--- config.mk ---
export PLATFORM = asap7
export DESIGN_NAME = iob2axi_ctrl_flat
export DESIGN_NICKNAME = d
export VERILOG_FILES = /design/src/rtl/iob2axi_ctrl_pkg.sv /design/src/rtl/iob2axi_ctrl_if.sv /design/src/rtl/iob2axi_burst_calc.sv /design/src/rtl/iob2axi_ctrl.sv /design/src/flat_wrapper.sv
export SDC_FILE = /design/constraint.sdc
export NUM_CORES = 1
export LEC_CHECK = 0
export CORE_UTILIZATION = 55
export CORNER = BC
export DETAILED_ROUTE_END_ITERATION = 8
export DONT_BUFFER_PORTS = 1
export GPL_ROUTABILITY_DRIVEN = 0
export GPL_TIMING_DRIVEN = 0
export PLACE_DENSITY = 0.84
export SLEW_MARGIN = 20
export SYNTH_ARGS = -nofsm -noshare
export SYNTH_HDL_FRONTEND = slang
export SYNTH_SLANG_ARGS = --single-unit
--- constraint.sdc ---
# times in ps, capacitances in fF
create_clock -name clk -period 350 [get_ports clk]
set_input_delay 52.5 -clock clk [delete_from_list [all_inputs] [get_ports clk]]
set_output_delay 52.5 -clock clk [all_outputs]
set_load 1 [all_outputs]
--- src/rtl/iob2axi_ctrl_pkg.sv ---
// Shared types and constants for the iob2axi transfer sequencer.
// Build option: define IOB2AXI_CTRL_4K_EN to keep every burst inside one 4 KiB page.
package iob2axi_ctrl_pkg;

    localparam int AXI_LEN_W = 8;
    localparam int BEATS_W   = 9;

    typedef enum logic [2:0] {
        ST_IDLE = 3'd0,
        ST_CALC = 3'd1,
        ST_RUN  = 3'd2,
        ST_HOLD = 3'd3,
        ST_WAIT = 3'd4,
        ST_DONE = 3'd5
    } state_t;

    function automatic int log2_bpb(input int data_w);
        return $clog2(data_w / 8);
    endfunction

endpackage

--- src/rtl/iob2axi_ctrl_if.sv ---
// Descriptor and iob2axi control signals of the sequencer, bundled with master/slave views.
// Build option: none here; IOB2AXI_CTRL_4K_EN only changes burst sizing inside the slave.
interface iob2axi_ctrl_if #(
    parameter int ADDR_W = 32,
    parameter int CNT_W  = 16
);
    import iob2axi_ctrl_pkg::*;

    // Handshakes: a descriptor is taken when start=1 and busy=0 (start is the valid, !busy
    // the ready); a burst is launched by a one-cycle run pulse issued only while xfer_ready=1,
    // and completes on the next xfer_ready=1 seen after the cycle following run.
    logic                 start;
    logic                 dir;
    logic [ADDR_W-1:0]    addr;
    logic [CNT_W-1:0]     nbeats;
    logic                 busy;
    logic                 done;
    logic                 error;
    logic                 run;
    logic                 direction;
    logic [AXI_LEN_W-1:0] length;
    logic                 xfer_ready;
    logic                 xfer_error;
    logic [ADDR_W-1:0]    burst_addr;
    logic                 burst_valid;

    modport master (
        output start, dir, addr, nbeats, xfer_ready, xfer_error,
        input  busy, done, error, run, direction, length, burst_addr, burst_valid
    );

    modport slave (
        input  start, dir, addr, nbeats, xfer_ready, xfer_error,
        output busy, done, error, run, direction, length, burst_addr, burst_valid
    );

endinterface

--- src/rtl/iob2axi_burst_calc.sv ---
// Combinational size of the next burst: min of remaining beats, MAX_BURST and (optionally)
// the distance to the next 4 KiB page. Build option: IOB2AXI_CTRL_4K_EN adds the page term.
module iob2axi_burst_calc
    import iob2axi_ctrl_pkg::*;
#(
    parameter int CNT_W     = 16,
    parameter int DATA_W    = 32,
    parameter int MAX_BURST = 256
) (
    input  logic [CNT_W-1:0]   remaining,
    input  logic [11:0]        addr_lo,
    output logic [BEATS_W-1:0] beats
);

    localparam int LOG2_BPB = log2_bpb(DATA_W);

    logic [31:0] cap;

`ifdef IOB2AXI_CTRL_4K_EN
    logic [12:0] bytes_to_4k;
    logic [31:0] beats_to_4k;
`else
    logic unused_addr_lo;
    assign unused_addr_lo = ^addr_lo;
`endif

    always_comb begin
        cap = 32'(MAX_BURST);
`ifdef IOB2AXI_CTRL_4K_EN
        bytes_to_4k = 13'h1000 - {1'b0, addr_lo};
        beats_to_4k = 32'(bytes_to_4k >> LOG2_BPB);
        if (beats_to_4k < cap) cap = beats_to_4k;
`endif
        if (32'(remaining) < cap) cap = 32'(remaining);
        beats = BEATS_W'(cap);
    end

endmodule

--- src/rtl/iob2axi_ctrl.sv ---
// Transfer sequencer: splits one descriptor into AXI4 bursts and drives iob2axi run/length.
// Build option: IOB2AXI_CTRL_4K_EN (via iob2axi_burst_calc) forbids 4 KiB page crossings.
module iob2axi_ctrl
    import iob2axi_ctrl_pkg::*;
#(
    parameter int ADDR_W    = 32,
    parameter int DATA_W    = 32,
    parameter int CNT_W     = 16,
    parameter int MAX_BURST = 256
) (
    input  logic            clk,
    input  logic            rst_n,
    iob2axi_ctrl_if.slave   ifc,
    output state_t          dbg_state
);

    localparam int BPB      = DATA_W / 8;
    localparam int LOG2_BPB = log2_bpb(DATA_W);
    localparam logic [ADDR_W-1:0] ALIGN_MASK = ~ADDR_W'(BPB - 1);

    state_t               state_q, state_d;
    logic [ADDR_W-1:0]    addr_q, addr_d;
    logic [ADDR_W-1:0]    burst_addr_q, burst_addr_d;
    logic [CNT_W-1:0]     remaining_q, remaining_d, remaining_next;
    logic [BEATS_W-1:0]   beats_q, beats_d, beats_calc;
    logic [AXI_LEN_W-1:0] length_q, length_d;
    logic                 busy_q, busy_d;
    logic                 done_q, done_d;
    logic                 error_q, error_d;
    logic                 run_q, run_d;
    logic                 direction_q, direction_d;
    logic                 burst_valid_q, burst_valid_d;

    iob2axi_burst_calc #(
        .CNT_W     (CNT_W),
        .DATA_W    (DATA_W),
        .MAX_BURST (MAX_BURST)
    ) u_burst_calc (
        .remaining (remaining_q),
        .addr_lo   (addr_q[11:0]),
        .beats     (beats_calc)
    );

    always_comb begin
        state_d        = state_q;
        addr_d         = addr_q;
        burst_addr_d   = burst_addr_q;
        remaining_d    = remaining_q;
        beats_d        = beats_q;
        length_d       = length_q;
        busy_d         = busy_q;
        done_d         = 1'b0;
        error_d        = error_q;
        run_d          = 1'b0;
        direction_d    = direction_q;
        burst_valid_d  = burst_valid_q;
        remaining_next = remaining_q - CNT_W'(beats_q);

        case (state_q)
            ST_IDLE: begin
                if (ifc.start) begin
                    busy_d      = 1'b1;
                    error_d     = 1'b0;
                    direction_d = ifc.dir;
                    addr_d      = ifc.addr & ALIGN_MASK;
                    remaining_d = ifc.nbeats;
                    state_d     = (ifc.nbeats == '0) ? ST_DONE : ST_CALC;
                end
            end
            ST_CALC: begin
                beats_d       = beats_calc;
                length_d      = AXI_LEN_W'(beats_calc - BEATS_W'(1));
                burst_addr_d  = addr_q;
                burst_valid_d = 1'b1;
                state_d       = ST_RUN;
            end
            ST_RUN: begin
                if (ifc.xfer_ready) begin
                    run_d   = 1'b1;
                    state_d = ST_HOLD;
                end
            end
            // iob2axi still shows the stale ready here; it drops one cycle after run.
            ST_HOLD: state_d = ST_WAIT;
            ST_WAIT: begin
                if (ifc.xfer_ready) begin
                    addr_d        = addr_q + (ADDR_W'(beats_q) << LOG2_BPB);
                    remaining_d   = remaining_next;
                    burst_valid_d = 1'b0;
                    if (ifc.xfer_error) begin
                        error_d = 1'b1;
                        state_d = ST_DONE;
                    end else if (remaining_next == '0) begin
                        state_d = ST_DONE;
                    end else begin
                        state_d = ST_CALC;
                    end
                end
            end
            ST_DONE: begin
                done_d  = 1'b1;
                busy_d  = 1'b0;
                state_d = ST_IDLE;
            end
            default: state_d = ST_IDLE;
        endcase
    end

    always_ff @(posedge clk or negedge rst_n) begin
        if (!rst_n) begin
            state_q       <= ST_IDLE;
            addr_q        <= '0;
            burst_addr_q  <= '0;
            remaining_q   <= '0;
            beats_q       <= '0;
            length_q      <= '0;
            busy_q        <= 1'b0;
            done_q        <= 1'b0;
            error_q       <= 1'b0;
            run_q         <= 1'b0;
            direction_q   <= 1'b0;
            burst_valid_q <= 1'b0;
        end else begin
            state_q       <= state_d;
            addr_q        <= addr_d;
            burst_addr_q  <= burst_addr_d;
            remaining_q   <= remaining_d;
            beats_q       <= beats_d;
            length_q      <= length_d;
            busy_q        <= busy_d;
            done_q        <= done_d;
            error_q       <= error_d;
            run_q         <= run_d;
            direction_q   <= direction_d;
            burst_valid_q <= burst_valid_d;
        end
    end

    assign ifc.busy        = busy_q;
    assign ifc.done        = done_q;
    assign ifc.error       = error_q;
    assign ifc.run         = run_q;
    assign ifc.direction   = direction_q;
    assign ifc.length      = length_q;
    assign ifc.burst_addr  = burst_addr_q;
    assign ifc.burst_valid = burst_valid_q;
    assign dbg_state       = state_q;

endmodule

--- src/flat_wrapper.sv ---
// flat-port wrapper written by rule: the top's interface ports become plain ports
module iob2axi_ctrl_flat import iob2axi_ctrl_pkg::*;
#(
    parameter int ADDR_W    = 32,
    parameter int DATA_W    = 32,
    parameter int CNT_W     = 16,
    parameter int MAX_BURST = 256
)
  (clk, rst_n, dbg_state, ifc_start, ifc_dir, ifc_addr, ifc_nbeats, ifc_xfer_ready, ifc_xfer_error, ifc_busy, ifc_done, ifc_error, ifc_run, ifc_direction, ifc_length, ifc_burst_addr, ifc_burst_valid);
  iob2axi_ctrl_if #(.ADDR_W(ADDR_W), .CNT_W(CNT_W)) ifc_i ();
  input  logic clk;
  input  logic rst_n;
  output state_t dbg_state;
  input wire logic [$bits(ifc_i.start)-1:0] ifc_start;
  input wire logic [$bits(ifc_i.dir)-1:0] ifc_dir;
  input wire logic [$bits(ifc_i.addr)-1:0] ifc_addr;
  input wire logic [$bits(ifc_i.nbeats)-1:0] ifc_nbeats;
  input wire logic [$bits(ifc_i.xfer_ready)-1:0] ifc_xfer_ready;
  input wire logic [$bits(ifc_i.xfer_error)-1:0] ifc_xfer_error;
  output wire logic [$bits(ifc_i.busy)-1:0] ifc_busy;
  output wire logic [$bits(ifc_i.done)-1:0] ifc_done;
  output wire logic [$bits(ifc_i.error)-1:0] ifc_error;
  output wire logic [$bits(ifc_i.run)-1:0] ifc_run;
  output wire logic [$bits(ifc_i.direction)-1:0] ifc_direction;
  output wire logic [$bits(ifc_i.length)-1:0] ifc_length;
  output wire logic [$bits(ifc_i.burst_addr)-1:0] ifc_burst_addr;
  output wire logic [$bits(ifc_i.burst_valid)-1:0] ifc_burst_valid;
  assign ifc_i.start = ifc_start;
  assign ifc_i.dir = ifc_dir;
  assign ifc_i.addr = ifc_addr;
  assign ifc_i.nbeats = ifc_nbeats;
  assign ifc_i.xfer_ready = ifc_xfer_ready;
  assign ifc_i.xfer_error = ifc_xfer_error;
  assign ifc_busy = ifc_i.busy;
  assign ifc_done = ifc_i.done;
  assign ifc_error = ifc_i.error;
  assign ifc_run = ifc_i.run;
  assign ifc_direction = ifc_i.direction;
  assign ifc_length = ifc_i.length;
  assign ifc_burst_addr = ifc_i.burst_addr;
  assign ifc_burst_valid = ifc_i.burst_valid;
  iob2axi_ctrl #(.ADDR_W(ADDR_W), .DATA_W(DATA_W), .CNT_W(CNT_W), .MAX_BURST(MAX_BURST)) u_core (.clk(clk), .rst_n(rst_n), .ifc(ifc_i), .dbg_state(dbg_state));
endmodule
==> results.md, run 1 <==
- A synthesized cell averages 0.1393 um^2.
- The number of search-and-repair iterations in the first detailed-routing pass is 3.
- The primary flip-flop cell chosen by synthesis mapping is DFFASRHQNx1_ASAP7_75t_R.
- The clock drives 102 sinks.
- Summing every instance area after synthesis gives 99.22 um^2.
- The maximum vdd ir drop is 0.006544 V.
- The area taken by flip-flops and latches is 38.67 um^2.
- Buffers inserted during clock tree synthesis total 9.
- The via count of the first global-routing pass is 6,450.
- The residual DRC count is 0.
- The synthesis-to-layout area growth is 11.86%.
- The run finished with clean final reports.
- The number of antenna diodes is 0.
- The width of the die is 15.43 um.
- The filler cell count in the final layout is 952.
- Global routing used 11.01% of the available tracks.
- Counting along the longest clock path gives a buffer depth of 2.
- From bottom edge to top edge, the die measures 15.43 um.
- The die footprint is 238.1 um^2.
- The clock insertion delay at the later pin of the skew report is 51 ps.
- The hold-critical path depth is 2.
- The post-synthesis sequential area ratio is 38.97%.
- The sort of element at the end of the critical path is a register.
- The number of vias after detailed routing is 7,324.
- After clock tree synthesis, the clock-pin slew on the worst setup and hold paths is 24 ps.
- The total instance count after detailed placement is 912.
- Setup violations remaining at the end of the flow were counted as 0.
- For this run the aggregate overflow at the end of global routing stands at 0.
- Of the cells placed in the final design, the portion with a size suffix greater than 1 is 32.24%.
- Headroom to the max-slew limit came out at 32.15%.
- The number of different library cells used by synthesis comes to 43.
- Derived from the worst setup path, the maximum achievable clock frequency is 2911 MHz.
- The CTS tree is done.
- For the worst flop-to-flop path, the logic depth is 12.
- Entering global routing, the biggest net connects 103 pins.
- The number of levels the H-tree was split into is 3.
- The share of flip-flops with an asynchronous set or reset is 100.0%.
- The share of the cycle needed by the critical path after routing is 98.16%.
- The number of nets in the layout is 907.
- The total of flip-flops plus latches after synthesis is 102.
- The detail-routed via count per cell is 7.677.
- The number of top-level pins is 103.
- Input and output buffers added on the ports amount to 0.
- The finished cells cover 111.0 um^2.
- The number of warning messages in the yosys log is 1.
- The highest net fanout along the worst path is 7.
- After detailed routing, the average wire length per cell comes to 2.285 um.
- The transition at the pin with the smallest max-transition slack is 217.1 ps.
- STA classifies the critical path startpoint as a register.
- The most numerous cell on the critical path is AND5x1_ASAP7_75t_R.
- The combined area of the multi-input logic cells is 52.27 um^2.
- The data arrival at the endpoint of the critical path is 382 ps.
- The type of the most critical hold path is input port to register.
- Synthesis produced 712 cells.
- The startpoint-to-endpoint class of the critical path is register to register.
- The setup clock skew after layout is 4.161 ps.
- STA puts the critical path data required time at 389 ps.
- Leaving out fill and tap cells, the most frequent cells in the layout are 102 x DFFASRHQNx1_ASAP7_75t_R, 102 x TIEHIx1_ASAP7_75t_R, 76 x BUFx2_ASAP7_75t_R.
- The number of placement rows is 49.
- The remaining antenna violation count after routing is 0.
- The final non-filler cell total is 954.
- For this run, the slowest stage of the critical path takes 42 ps.
- CTS placed an instance of BUFx4_ASAP7_75t_R at the clock tree root.
- Max-cap violations in this run came to 0.
- Setup repair after global routing left no endpoint under its margin.
- The power per standard cell area is 23,040 nW/um^2.
- After detailed placement, the total cell area comes to 106.5 um^2.
- The area of the placeable core is 177.2 um^2.
- Once the floorplan was initialized, standard cells occupied 56.00% of the core.
- For this design, the slowest cell found on the critical path is DFFASRHQNx1_ASAP7_75t_R.
- The signal on the critical path passes through BUFx2, INVx1, NOR2x1, FAx1, XNOR2x2, XNOR2x2, AND5x1, AND3x1, AND5x1, AND5x1, OA21x2, OA33x2.
- The number of endpoints with negative hold slack in the final report is 0.
- The first global-routing pass estimated 3374 um of wire.
- The DRC marker count from the first detailed-route iteration is 204.
- The max-slew violation total from the final report is 0.
- For this design the static power due to leakage is 58.72 nW.
- After layout, the minimum clock period comes to 343.6 ps.
- The routed wire length is 2180 um.
- The total half-perimeter wirelength after legalization and detailed placement is 1635 um.
[state kept, by name, indices dropped and copies added (netlist names)]
register,count
u_core.ifc.length,8
u_core.dbg_state,3
u_core.addr_q,30
u_core.ifc.direction,1
u_core.ifc.burst_addr,30
u_core.ifc.run,1
u_core.ifc.error,1
u_core.ifc.done,1
u_core.ifc.burst_valid,1
u_core.beats_q,9
u_core.remaining_q,16
u_core.ifc.busy,1
[timing repair]
action,in CTS,in global routing
setup buffers,1,3
hold endpoints to repair,116,7
endpoints found under the setup margin,3,2
hold buffers,15,7
pin swaps,1,3
[cells in the mapped netlist (4+ instances only)]
cell type,number,share of area [%]
INVx1_ASAP7_75t_R,72,3.2
OAI21x1_ASAP7_75t_R,35,4.1
OA211x2_ASAP7_75t_R,13,1.5
AO21x1_ASAP7_75t_R,48,4.2
XOR2x2_ASAP7_75t_R,5,0.81
OA21x2_ASAP7_75t_R,58,6.0
OR3x1_ASAP7_75t_R,50,4.4
BUFx2_ASAP7_75t_R,56,4.1
OR2x2_ASAP7_75t_R,14,1.2
DFFASRHQNx1_ASAP7_75t_R,102,39
AOI21x1_ASAP7_75t_R,19,2.2
BUFx3_ASAP7_75t_R,7,0.62
NAND2x1_ASAP7_75t_R,47,4.1
AND3x1_ASAP7_75t_R,16,1.4
NOR2x1_ASAP7_75t_R,12,1.1
AND4x1_ASAP7_75t_R,5,0.51
AO31x2_ASAP7_75t_R,4,0.94
XNOR2x2_ASAP7_75t_R,30,4.8
AND2x2_ASAP7_75t_R,22,1.9
OR5x1_ASAP7_75t_R,9,1.1
AO211x2_ASAP7_75t_R,4,0.94
AOI22x1_ASAP7_75t_R,24,3.5
AO22x1_ASAP7_75t_R,5,0.66
AOI211x1_ASAP7_75t_R,5,0.88
MAJx2_ASAP7_75t_R,11,1.5
OR4x1_ASAP7_75t_R,11,1.1
[path summary, 6_finish.rpt]
kind | start | endpoint | slack [ps]
setup / recovery | u_core.remaining_q[0] | u_core.dbg_state[2] | 6
hold / removal | ifc_nbeats[12] | u_core.remaining_q[12] | 3
setup reg to reg | u_core.remaining_q[0] | u_core.dbg_state[2] | 6
hold reg to reg | u_core.ifc.error | u_core.ifc.error | 41
max in group asynchronous | rst_n | u_core.beats_q[5] | 273
min in group asynchronous | rst_n | u_core.addr_q[8] | 8
[cells by family (layout without fill, tap and decap cells)]
kind of cell | count (synthesis) | count (layout) | share of synthesized area [%]
AOI/OAI and AO/OA | 227 | 227 | 26.88
buffers and inverters | 138 | 180 | 8.317
DFF | 102 | 102 | 38.97
and+or+nand+nor | 195 | 195 | 18.22
other | 2 | 104 | 0.08817
adders and majority gates | 13 | 13 | 1.866
xor gates and xnor gates | 35 | 35 | 5.658
[worst max-delay path: cells and delay by family (launching register included)]
kind	cells	cell delay, ps
compound gates	2	34
xor+xnor	2	53
fa+ha+maj	1	28
buf+inv	2	42
flops	1	42
simple gates	5	130
[layout make-up]
cell class	instances	share of cell area (%)
inverter	72	2.851
tap	98	2.575
multi-input combinational	470	47.10
sequential	102	34.84
buffer	66	4.651
clock inverter	4	0.7751
timing repair buffer	26	1.852
tie	104	4.099
clock buffer	12	1.261
[metrics by stage]
stage                     setup TNS [ps]  hold WS, ps  total power [W]  setup slack [ps]  util, %
after floorplan                        0        35.60         0.002099             12.52        -
after CTS                              0       0.2546         0.002538             3.205    62.15
final                                  0        2.570         0.002557             6.434    62.64
after global routing                   0       0.3803         0.002637             2.500    62.64
after detailed placement          -10.33        40.87         0.002265            -7.923    60.13
after global placement            -4.858        39.69         0.002248            -4.858    60.13
[layer usage]
layer	track usage, %	wire length [um]	part of all wire [%]
M2	25.94	747	34
M3	21.43	1057	48
M4	2.706	274	13
M5	3.999	100	4.6
M6	0	0	0
M7	0	0	0
[report_power, final]
group	switching (W)	internal, W	total (W)
clock	0.000162	0.000108	0.000270
sequential	0.000133	0.000688	0.000822
combinational	0.000809	0.000656	0.00147
Power figures use the tool's default switching activity.
==> inputs of run 2 (changes only) <==
Settings changed: REMOVE_ABC_BUFFERS from default to 1.
==> run 2 against run 1 <==
Worst setup slack gained 0.12 ps. Sequential share of layout area grew 0.89 points. Die area is the same. Register-to-register slack is essentially flat. Critical path type unchanged. Cell count shrank 5.6%. Maximum frequency is essentially flat. Total power shrank 1.8%. Clock-buffer cell count shrank 1. Global-route usage shrank 1.4 points. Critical path depth is the same. Clock skew grew 0.54 ps. Core utilization shrank 1.6 points. Highest routed layer unchanged.
==> results.md, run 2 (synthesis results as in run 1) <==
- The number of antenna diodes is 0 (unchanged).
- The type of the most critical hold path is input port to register.
- The worst-case clock buffer depth came to 2 (unchanged).
- The final non-filler cell area is 108.2 um^2 (-2.5%).
- The minimum clock period is 343.4 ps (-0.1188 ps).
- The number of buffer cells added on primary ports came to 0 (unchanged).
- The critical path's largest stage delay is 54 ps (+13 ps).
- The worst hold-check slack was 1.897 ps (-0.6736 ps).
- The net switching power of the design came to 0.001055 W (-4.5%).
- The max-slew violation total from the final report is 0 (unchanged).
- The number of nets in the layout was 854 (-5.8%).
- The clock insertion delay at the later pin of the skew report is 51 ps (about the same).
- The cell chosen for the clock root is BUFx4_ASAP7_75t_R.
- The transition at the pin with the smallest max-transition slack is 185.5 ps (-31.58 ps).
- The highest net fanout along the worst path is 10 (+3).
- The area taken by flip-flops and latches is 38.67 um^2 (unchanged).
- The sum of overflow across all layers after global routing is 0 (unchanged).
- The M2 wire length is 663 um (-11%).
- The data arrival at the endpoint of the critical path is 380 ps (-2 ps).
- The run finished with clean final reports.
- The initial core utilization was 56.00% (unchanged).
- The vertical die dimension is 15.43 um (unchanged).
- The detail-routed via count per cell is 7.650 (-0.35%).
- The fmax is 2912 MHz (about the same).
- The routed wire length is 1909 um (-12%).
- TritonCTS built the clock tree.
- The total internal power was 0.001457 W (+0.30%).
- The number of placement rows is 49 (unchanged).
- The number of buffers inserted during clock tree synthesis came to 9 (unchanged).
- The critical path's slowest cell is OR5x2_ASAP7_75t_R.
- The worst relative slew slack is 42.02% (+9.9 points).
- The total half-perimeter wirelength after legalization and detailed placement came to 1364 um (-17%).
- The pin count of the biggest net entering global routing was 103 (unchanged).
- The area of the placeable core is 177.2 um^2 (unchanged).
- The DRC marker count from the first detailed-route iteration came to 164 (-20%).
- The combinational fraction of design power was 53.1% (-4.2 points).
- The final total power is 0.002511 W (-1.8%).
- The width of the die came to 15.43 um (unchanged).
- The clock power share was 10.7% (about the same).
- The combined area of the multi-input logic cells is 52.27 um^2 (unchanged).
- Relative to the synthesized area, the layout overhead comes to 9.081%.
- The required time at the endpoint of the critical path is 387 ps (-2 ps).
- The residual DRC count is 0 (unchanged).
- The wire length of the first global-routing pass is 3040 um (-9.9%).
- The wire length on M3 is 935 um (-12%).
- The share of power burned in registers is 36.2% (+4.1 points).
- STA classifies the critical path startpoint as a register.
- The maximum vdd ir drop came to 0.005173 V (-21%).
- Leaving out fill and tap cells, the most frequent cells in the layout are 102 x DFFASRHQNx1_ASAP7_75t_R, 102 x TIEHIx1_ASAP7_75t_R, 72 x INVx1_ASAP7_75t_R.
- The M4 routed wirelength is 239 um (-13%).
- The via count of the first global-routing pass came to 6,166 (-4.4%).
- The routed length per placed instance was 2.119 um (-7.3%).
- The max-capacitance violation count came to 0 (unchanged).
- The startpoint-to-endpoint class of the critical path is register to register.
- The number of search-and-repair iterations in the first detailed-routing pass was 4 (+1).
- The fraction of layout instances using a drive strength above 1 is 28.02% (-4.2 points).
- The setup-violating endpoint count in the final report came to 0 (unchanged).
- The overall routing resource usage is 9.615% (-1.4 points).
- Traced cell by cell, the critical path runs through INVx1, FAx1, MAJx2, MAJx2, AO211x2, AO21x2, AO211x2, OR5x2, BUFx3, OR3x1, AO21x1, AOI21x1.
- STA classifies the critical path endpoint as a register.
- The filler cell count in the final layout is 834 (-12%).
- The clock-pin slew on the worst setup and hold paths is 24 ps (about the same).
- The number of top-level pins is 103 (unchanged).
- The die footprint is 238.1 um^2 (unchanged).
- The number of vias after detailed routing was 6,893 (-5.9%).
- The cell area after placement is 103.8 um^2 (-2.6%).
- The number of levels the H-tree was split into is 3 (unchanged).
- The share of the cycle needed by the critical path after routing came to 98.13% (about the same).
- The setup clock skew after layout was 4.704 ps (+0.5436 ps).
- The number of clock sinks came to 102 (unchanged).
- The power per standard cell area came to 23,210 nW/um^2 (+0.71%).
- The proportion of total power due to net switching is 41.99% (-1.2 points).
- The leakage power summed over all cells is 57.47 nW (-2.1%).
- The number of endpoints with negative hold slack in the final report is 0 (unchanged).
- The remaining antenna violation count after routing is 0 (unchanged).
-- run 2: power by group through the flow --
stage	Clock (W)	Combinational [W]	Sequential (W)
floorplan	0	0.00118	0.000901
finish	0.000269	0.00133	0.000910
global route	0.000284	0.00139	0.000924
CTS	0.000271	0.00132	0.000910
global placement	0	0.00131	0.000922
detailed placement	0	0.00129	0.000930
-- run 2: per-stage QoR --
stage,TNS (ps),instances,util [%],setup WS [ps]
2_1_floorplan,-7131,748,-,-170.9
3_3_place_gp,-12612,846,57.25,-271.5
3_5_place_dp,-110.3,855,58.56,-24.66
4_1_cts,0,886,60.43,4.355
5_1_grt,-2.656,901,61.08,-2.656
6_report,0,901,61.08,6.553
-- run 2: worst paths after layout --
kind	startpoint	to	slack, ps	depth (start not counted)
worst max-delay path	u_core.beats_q[1]	u_core.addr_q[26]	7	12
worst min-delay path	ifc_nbeats[12]	u_core.remaining_q[12]	2	2
worst max register to register	u_core.beats_q[1]	u_core.addr_q[26]	7	12
worst min register to register	u_core.ifc.error	u_core.ifc.error	40	1
max in group asynchronous	rst_n	u_core.remaining_q[6]	301	1
min in group asynchronous	rst_n	u_core.ifc.burst_addr[21]	6	1
-- run 2: layer usage --
layer  track usage [%]  share of wire [%]  vias up
M5               3.219                3.7        0
M6                   0                  0        0
M4               2.478                 13       69
M3               19.01                 49      535
M1                   -                  -     2515
M2               22.42                 35     3774
M7                   0                  0        -
-- run 2: final cells by class --
type                    instances  area share (%)
inverters                      72           2.910
clock buffers                  11           1.280
clock inverters                 5          0.6197
repair buffers                 39           4.324
multi-input cells             470           48.30
well taps                      98           2.640
flip-flops and latches        102           35.73
tie cells                     104           4.203
-- run 2: timing repair --
| item | CTS | global route |
|---|---|---|
| pin swaps | 0 | 1 |
| endpoints found under the setup margin | 8 | 2 |
| setup buffers | 4 | 4 |
| hold endpoints to repair | 112 | 11 |
| hold buffers | 11 | 11 |
-- run 2: critical path: cells and delay by family (launching register included) --
family / cells / cell delay (ps)
simple gates: 2 / 75
fa+ha+maj: 3 / 71
flops: 1 / 46
compound gates: 5 / 89
buf+inv: 2 / 44
==> inputs of run 3 (changes only) <==
Settings changed: ABC_AREA from default to 1, CTS_CLUSTER_SIZE from default to 28, RECOVER_POWER from default to 50.
==> run 3 against run 2 <==
Clock skew grew 1.2 ps. Global-route usage grew 0.21 points. The run now ends with capacitance limit, slew limit unresolved. Wire length grew 2.3%. Cell count grew 12%. Core utilization grew 0.077 points. Total power grew 19%. Synthesized cell count grew 13%.
==> results.md, run 3 <==
- The number of buffers inserted during clock tree synthesis was 9 (unchanged).
- The share of the cycle needed by the critical path after routing came to 96.99% (-1.1 points).
- The worst-case clock buffer depth is 2 (unchanged).
- The simple logic cell fraction of the synthesized area is 23.12% (+4.9 points).
- The area of the placeable core is 184.4 um^2 (+4.1%).
- The most critical setup path has its startpoint at u_core.dbg_state[2].
- The post-synthesis cell type count was 38 (-12%).
- Summed over all instances, the cell type with the most area after synthesis is DFFASRHQNx1_ASAP7_75t_R.
- The startpoint type of the worst setup path is a register.
- The run finished, with violations left.
- The fraction of synthesized cell area in xor and xnor cells is 5.453% (-0.20 points).
- The number of search-and-repair iterations in the first detailed-routing pass is 4 (unchanged).
- The clock-pin slew on the worst setup and hold paths is 22 ps (-2 ps).
- The leakage power summed over all cells is 57.29 nW (-0.31%).
- The startpoint of the lowest-slack register-to-register path is u_core.dbg_state[2].
- Compared with the post-synthesis result, the final layout area differs by 9.294%.
- The compound-gate portion of the synthesized area came to 24.86% (-2.0 points).
- The startpoint of the tightest hold check path is ifc_addr[25].
- Setup repair after global routing left no endpoint under its margin.
- The clock power share is 8.7% (-2.0 points).
- The number of warning messages in the yosys log is 1 (unchanged).
- The M4 routed wirelength is 220 um (-7.9%).
- The max-slew violation total from the final report came to 103 (+103).
- The vertical die dimension is 15.70 um (+1.7%).
- The wire length of the first global-routing pass was 3131 um (+3.0%).
- The overall routing resource usage was 9.827% (+0.21 points).
- The final non-filler cell total was 1,007 (+12%).
- The M2 wire length is 757 um (+14%).
- The initial core utilization is 55.96% (about the same).
- The die footprint is 246.4 um^2 (+3.5%).
- The fmax is 2946 MHz (+1.2%).
- The proportion of total power due to net switching came to 46.11% (+4.1 points).
- The fraction of synthesized cell area taken by the top area cell type came to 37.46% (-1.5 points).
- The mean instance size in the synthesized netlist is 0.1285 um^2 (-7.8%).
- The data arrival at the endpoint of the critical path is 377 ps (-4 ps).
- The number of buffer cells added on primary ports is 0 (unchanged).
- The tree is rooted in a BUFx4_ASAP7_75t_R.
- The number of vias after detailed routing is 7,033 (+2.0%).
- The setup total negative slack is 0 ps (unchanged).
- The worst hold path belongs to the class input port to register.
- The share of synthesized cell area in full adder, half adder and majority cells came to 0.7769% (-1.1 points).
- The routed length per placed instance is 1.939 um (-8.5%).
- The setup-violating endpoint count in the final report is 0 (unchanged).
- The required time at the endpoint of the critical path came to 387 ps (about the same).
- By area, the combinational part of the netlist is dominated by compound AO/OA/AOI/OAI gates.
- The worst hold-check slack came to 2.391 ps (+0.4946 ps).
- The critical path is of the register to register type.
- By area the synthesized netlist is led by DFFASRHQNx1_ASAP7_75t_R 37%, NOR2x1_ASAP7_75t_R 8.2%, NAND2x1_ASAP7_75t_R 8.1%.
- The max-capacitance violation count came to 1 (+1).
- The synthesized area is 103.2 um^2 (+4.0%).
- The power per standard cell area was 26,580 nW/um^2 (+15%).
- The remaining antenna violation count after routing was 0 (unchanged).
- The library cells used most frequently in the layout, excluding fill and tap cells, are 124 x INVx1_ASAP7_75t_R, 102 x DFFASRHQNx1_ASAP7_75t_R, 102 x TIEHIx1_ASAP7_75t_R.
- The reg2reg setup slack is 11 ps (+4 ps).
- The transition at the pin with the smallest max-transition slack is 395.5 ps (+209.9 ps).
- The detail-routed via count per cell was 6.984 (-8.7%).
- The total half-perimeter wirelength after legalization and detailed placement is 1456 um (+6.8%).
- The DRC marker count from the first detailed-route iteration came to 73 (-55%).
- The CTS tree is done.
- The net switching power of the design is 0.001382 W (+31%).
- The share of power burned in registers is 30.6% (-5.6 points).
- The total internal power is 0.001616 W (+11%).
- Counting instances in the post-synthesis netlist gives the leading cell types as 127 x INVx1_ASAP7_75t_R, 102 x DFFASRHQNx1_ASAP7_75t_R, 97 x NOR2x1_ASAP7_75t_R.
- The residual DRC count was 0 (unchanged).
- The post-CTS setup buffer count is 0 (-4).
- The highest net fanout along the worst path is 31 (+21).
- The share of flip-flops with an asynchronous set or reset is 100.0% (unchanged).
- The via count of the first global-routing pass is 6,351 (+3.0%).
- The fraction of layout instances using a drive strength above 1 is 17.53% (-10 points).
- The number of top-level pins came to 103 (unchanged).
- The width of the die is 15.70 um (+1.7%).
- The routed wire length was 1953 um (+2.3%).
- The sum of overflow across all layers after global routing is 0 (unchanged).
- The total instance count after detailed placement is 975 (+14%).
- The library cell with the highest instance count after synthesis is INVx1_ASAP7_75t_R.
- The post-synthesis sequential area ratio is 37.46% (-1.5 points).
- The filler cell count in the final layout came to 1,016 (+22%).
- The minimum clock period was 339.5 ps (-3.973 ps).
- The number of clock sinks is 102 (unchanged).
- The maximum vdd ir drop was 0.007013 V (+36%).
- The worst relative slew slack is -23.58% (-66 points).
- The leading cell type in the layout, fill and taps excluded is INVx1_ASAP7_75t_R.
- The number of placement rows is 50 (+2.0%).
- The primary flip-flop cell chosen by synthesis mapping is DFFASRHQNx1_ASAP7_75t_R.
- The number of endpoints with negative hold slack in the final report is 0 (unchanged).
- The combinational fraction of design power is 60.7% (+7.6 points).
- The final reports fail on capacitance limit, slew limit.
- The wire length on M3 is 908 um (-2.9%).
- The total of flip-flops plus latches after synthesis is 102 (unchanged).
- The pin count of the biggest net entering global routing is 103 (unchanged).
- The post-synthesis instance total is 803 (+13%).
- The number of levels the H-tree was split into is 3 (unchanged).
- The clock insertion delay at the later pin of the skew report was 53 ps (about the same).
- The sort of element at the end of the critical path is a register.
- The setup clock skew after layout came to 5.925 ps (+1.220 ps).
- The number of nets in the layout is 959 (+12%).
- The number of antenna diodes is 0 (unchanged).
-- run 3: cell count changes after synthesis, moves of 25 or more --
cell | before | now
NAND2x1_ASAP7_75t_R | 47 | 95
OA21x2_ASAP7_75t_R | 58 | 33
INVx1_ASAP7_75t_R | 72 | 127
NOR2x1_ASAP7_75t_R | 12 | 97
OR3x1_ASAP7_75t_R | 50 | 0
-- run 3: cell type report --
class / count / area (um^2) / share of cell area [%]
Multi-Input combinational cell: 535 / 56.05 / 49.68
Tap cell: 100 / 2.916 / 2.585
Inverter: 128 / 5.715 / 5.067
Tie cell: 104 / 4.549 / 4.033
Timing Repair Buffer: 23 / 3.164 / 2.805
Sequential cell: 102 / 38.67 / 34.28
Clock inverter: 2 / 0.1750 / 0.1551
Clock buffer: 13 / 1.575 / 1.396
-- run 3: per-layer routing --
metal | vias up | global-route usage [%] | share of wire (%)
M7 | - | 0 | 0
M6 | 0 | 0 | 0
M5 | 0 | 2.683 | 3.4
M4 | 69 | 3.078 | 11
M3 | 447 | 18.19 | 46
M2 | 3849 | 24.38 | 39
M1 | 2668 | - | -
-- run 3: worst max-delay path: stages (launching register included) --
cell,delay (ps)
DFFASRHQNx1_ASAP7_75t_R,59
INVx1_ASAP7_75t_R,32
AND3x1_ASAP7_75t_R,30
NOR2x2_ASAP7_75t_R,47
INVx4_ASAP7_75t_R,49
BUFx16f_ASAP7_75t_R,29
OA21x2_ASAP7_75t_R,20
OA21x2_ASAP7_75t_R,15
AO21x1_ASAP7_75t_R,11
-- run 3: kinds of logic (layout without fill, tap and decap cells) --
logic type	Yosys count	in the layout
other	2	104
AND/OR/NAND/NOR	258	258
adder cells (fa/ha/maj)	5	5
XOR/XNOR	35	35
buffers and inverters	164	166
AO/OA/AOI/OAI	237	237
flip-flops	102	102
-- run 3: final timing paths --
| path | end | cells after the start |
|---|---|---|
| worst min register to register | u_core.ifc.length[0] | 1 |
| worst max register to register | u_core.remaining_q[14] | 8 |
| max in group asynchronous | u_core.ifc.burst_addr[31] | 1 |
| worst min-delay path | u_core.addr_q[25] | 2 |
| min in group asynchronous | u_core.ifc.burst_addr[6] | 1 |
| worst max-delay path | u_core.remaining_q[14] | 8 |
-- run 3: stage by stage --
step | total power [W] | area, um^2 | utilization, % | setup WS, ps
after floorplan | 0.002566 | 104.8 | - | -173.8
final | 0.002998 | 112.8 | 61.16 | 10.53
after global placement | 0.002755 | 107.7 | 58.41 | -276.1
after global routing | 0.003118 | 112.8 | 61.16 | 3.273
after detailed placement | 0.002735 | 109.7 | 59.49 | -56.49
after CTS | 0.002998 | 112.1 | 60.81 | 12.06
-- run 3: repair_timing --
action / CTS / global route
endpoints found under the hold margin: 108 / 10
endpoints found under the setup margin: 41 / 4
hold buffers: 7 / 10
-- run 3: power by group through the flow --
| stage | registers [W] | clock network [W] | logic (W) |
|---|---|---|---|
| floorplan | 0.000906 | 0 | 0.00166 |
| global placement | 0.000924 | 0 | 0.00183 |
| detailed placement | 0.000929 | 0 | 0.00181 |
| CTS | 0.000916 | 0.000264 | 0.00182 |
| global route | 0.000932 | 0.000276 | 0.00191 |
| finish | 0.000918 | 0.000261 | 0.00182 |
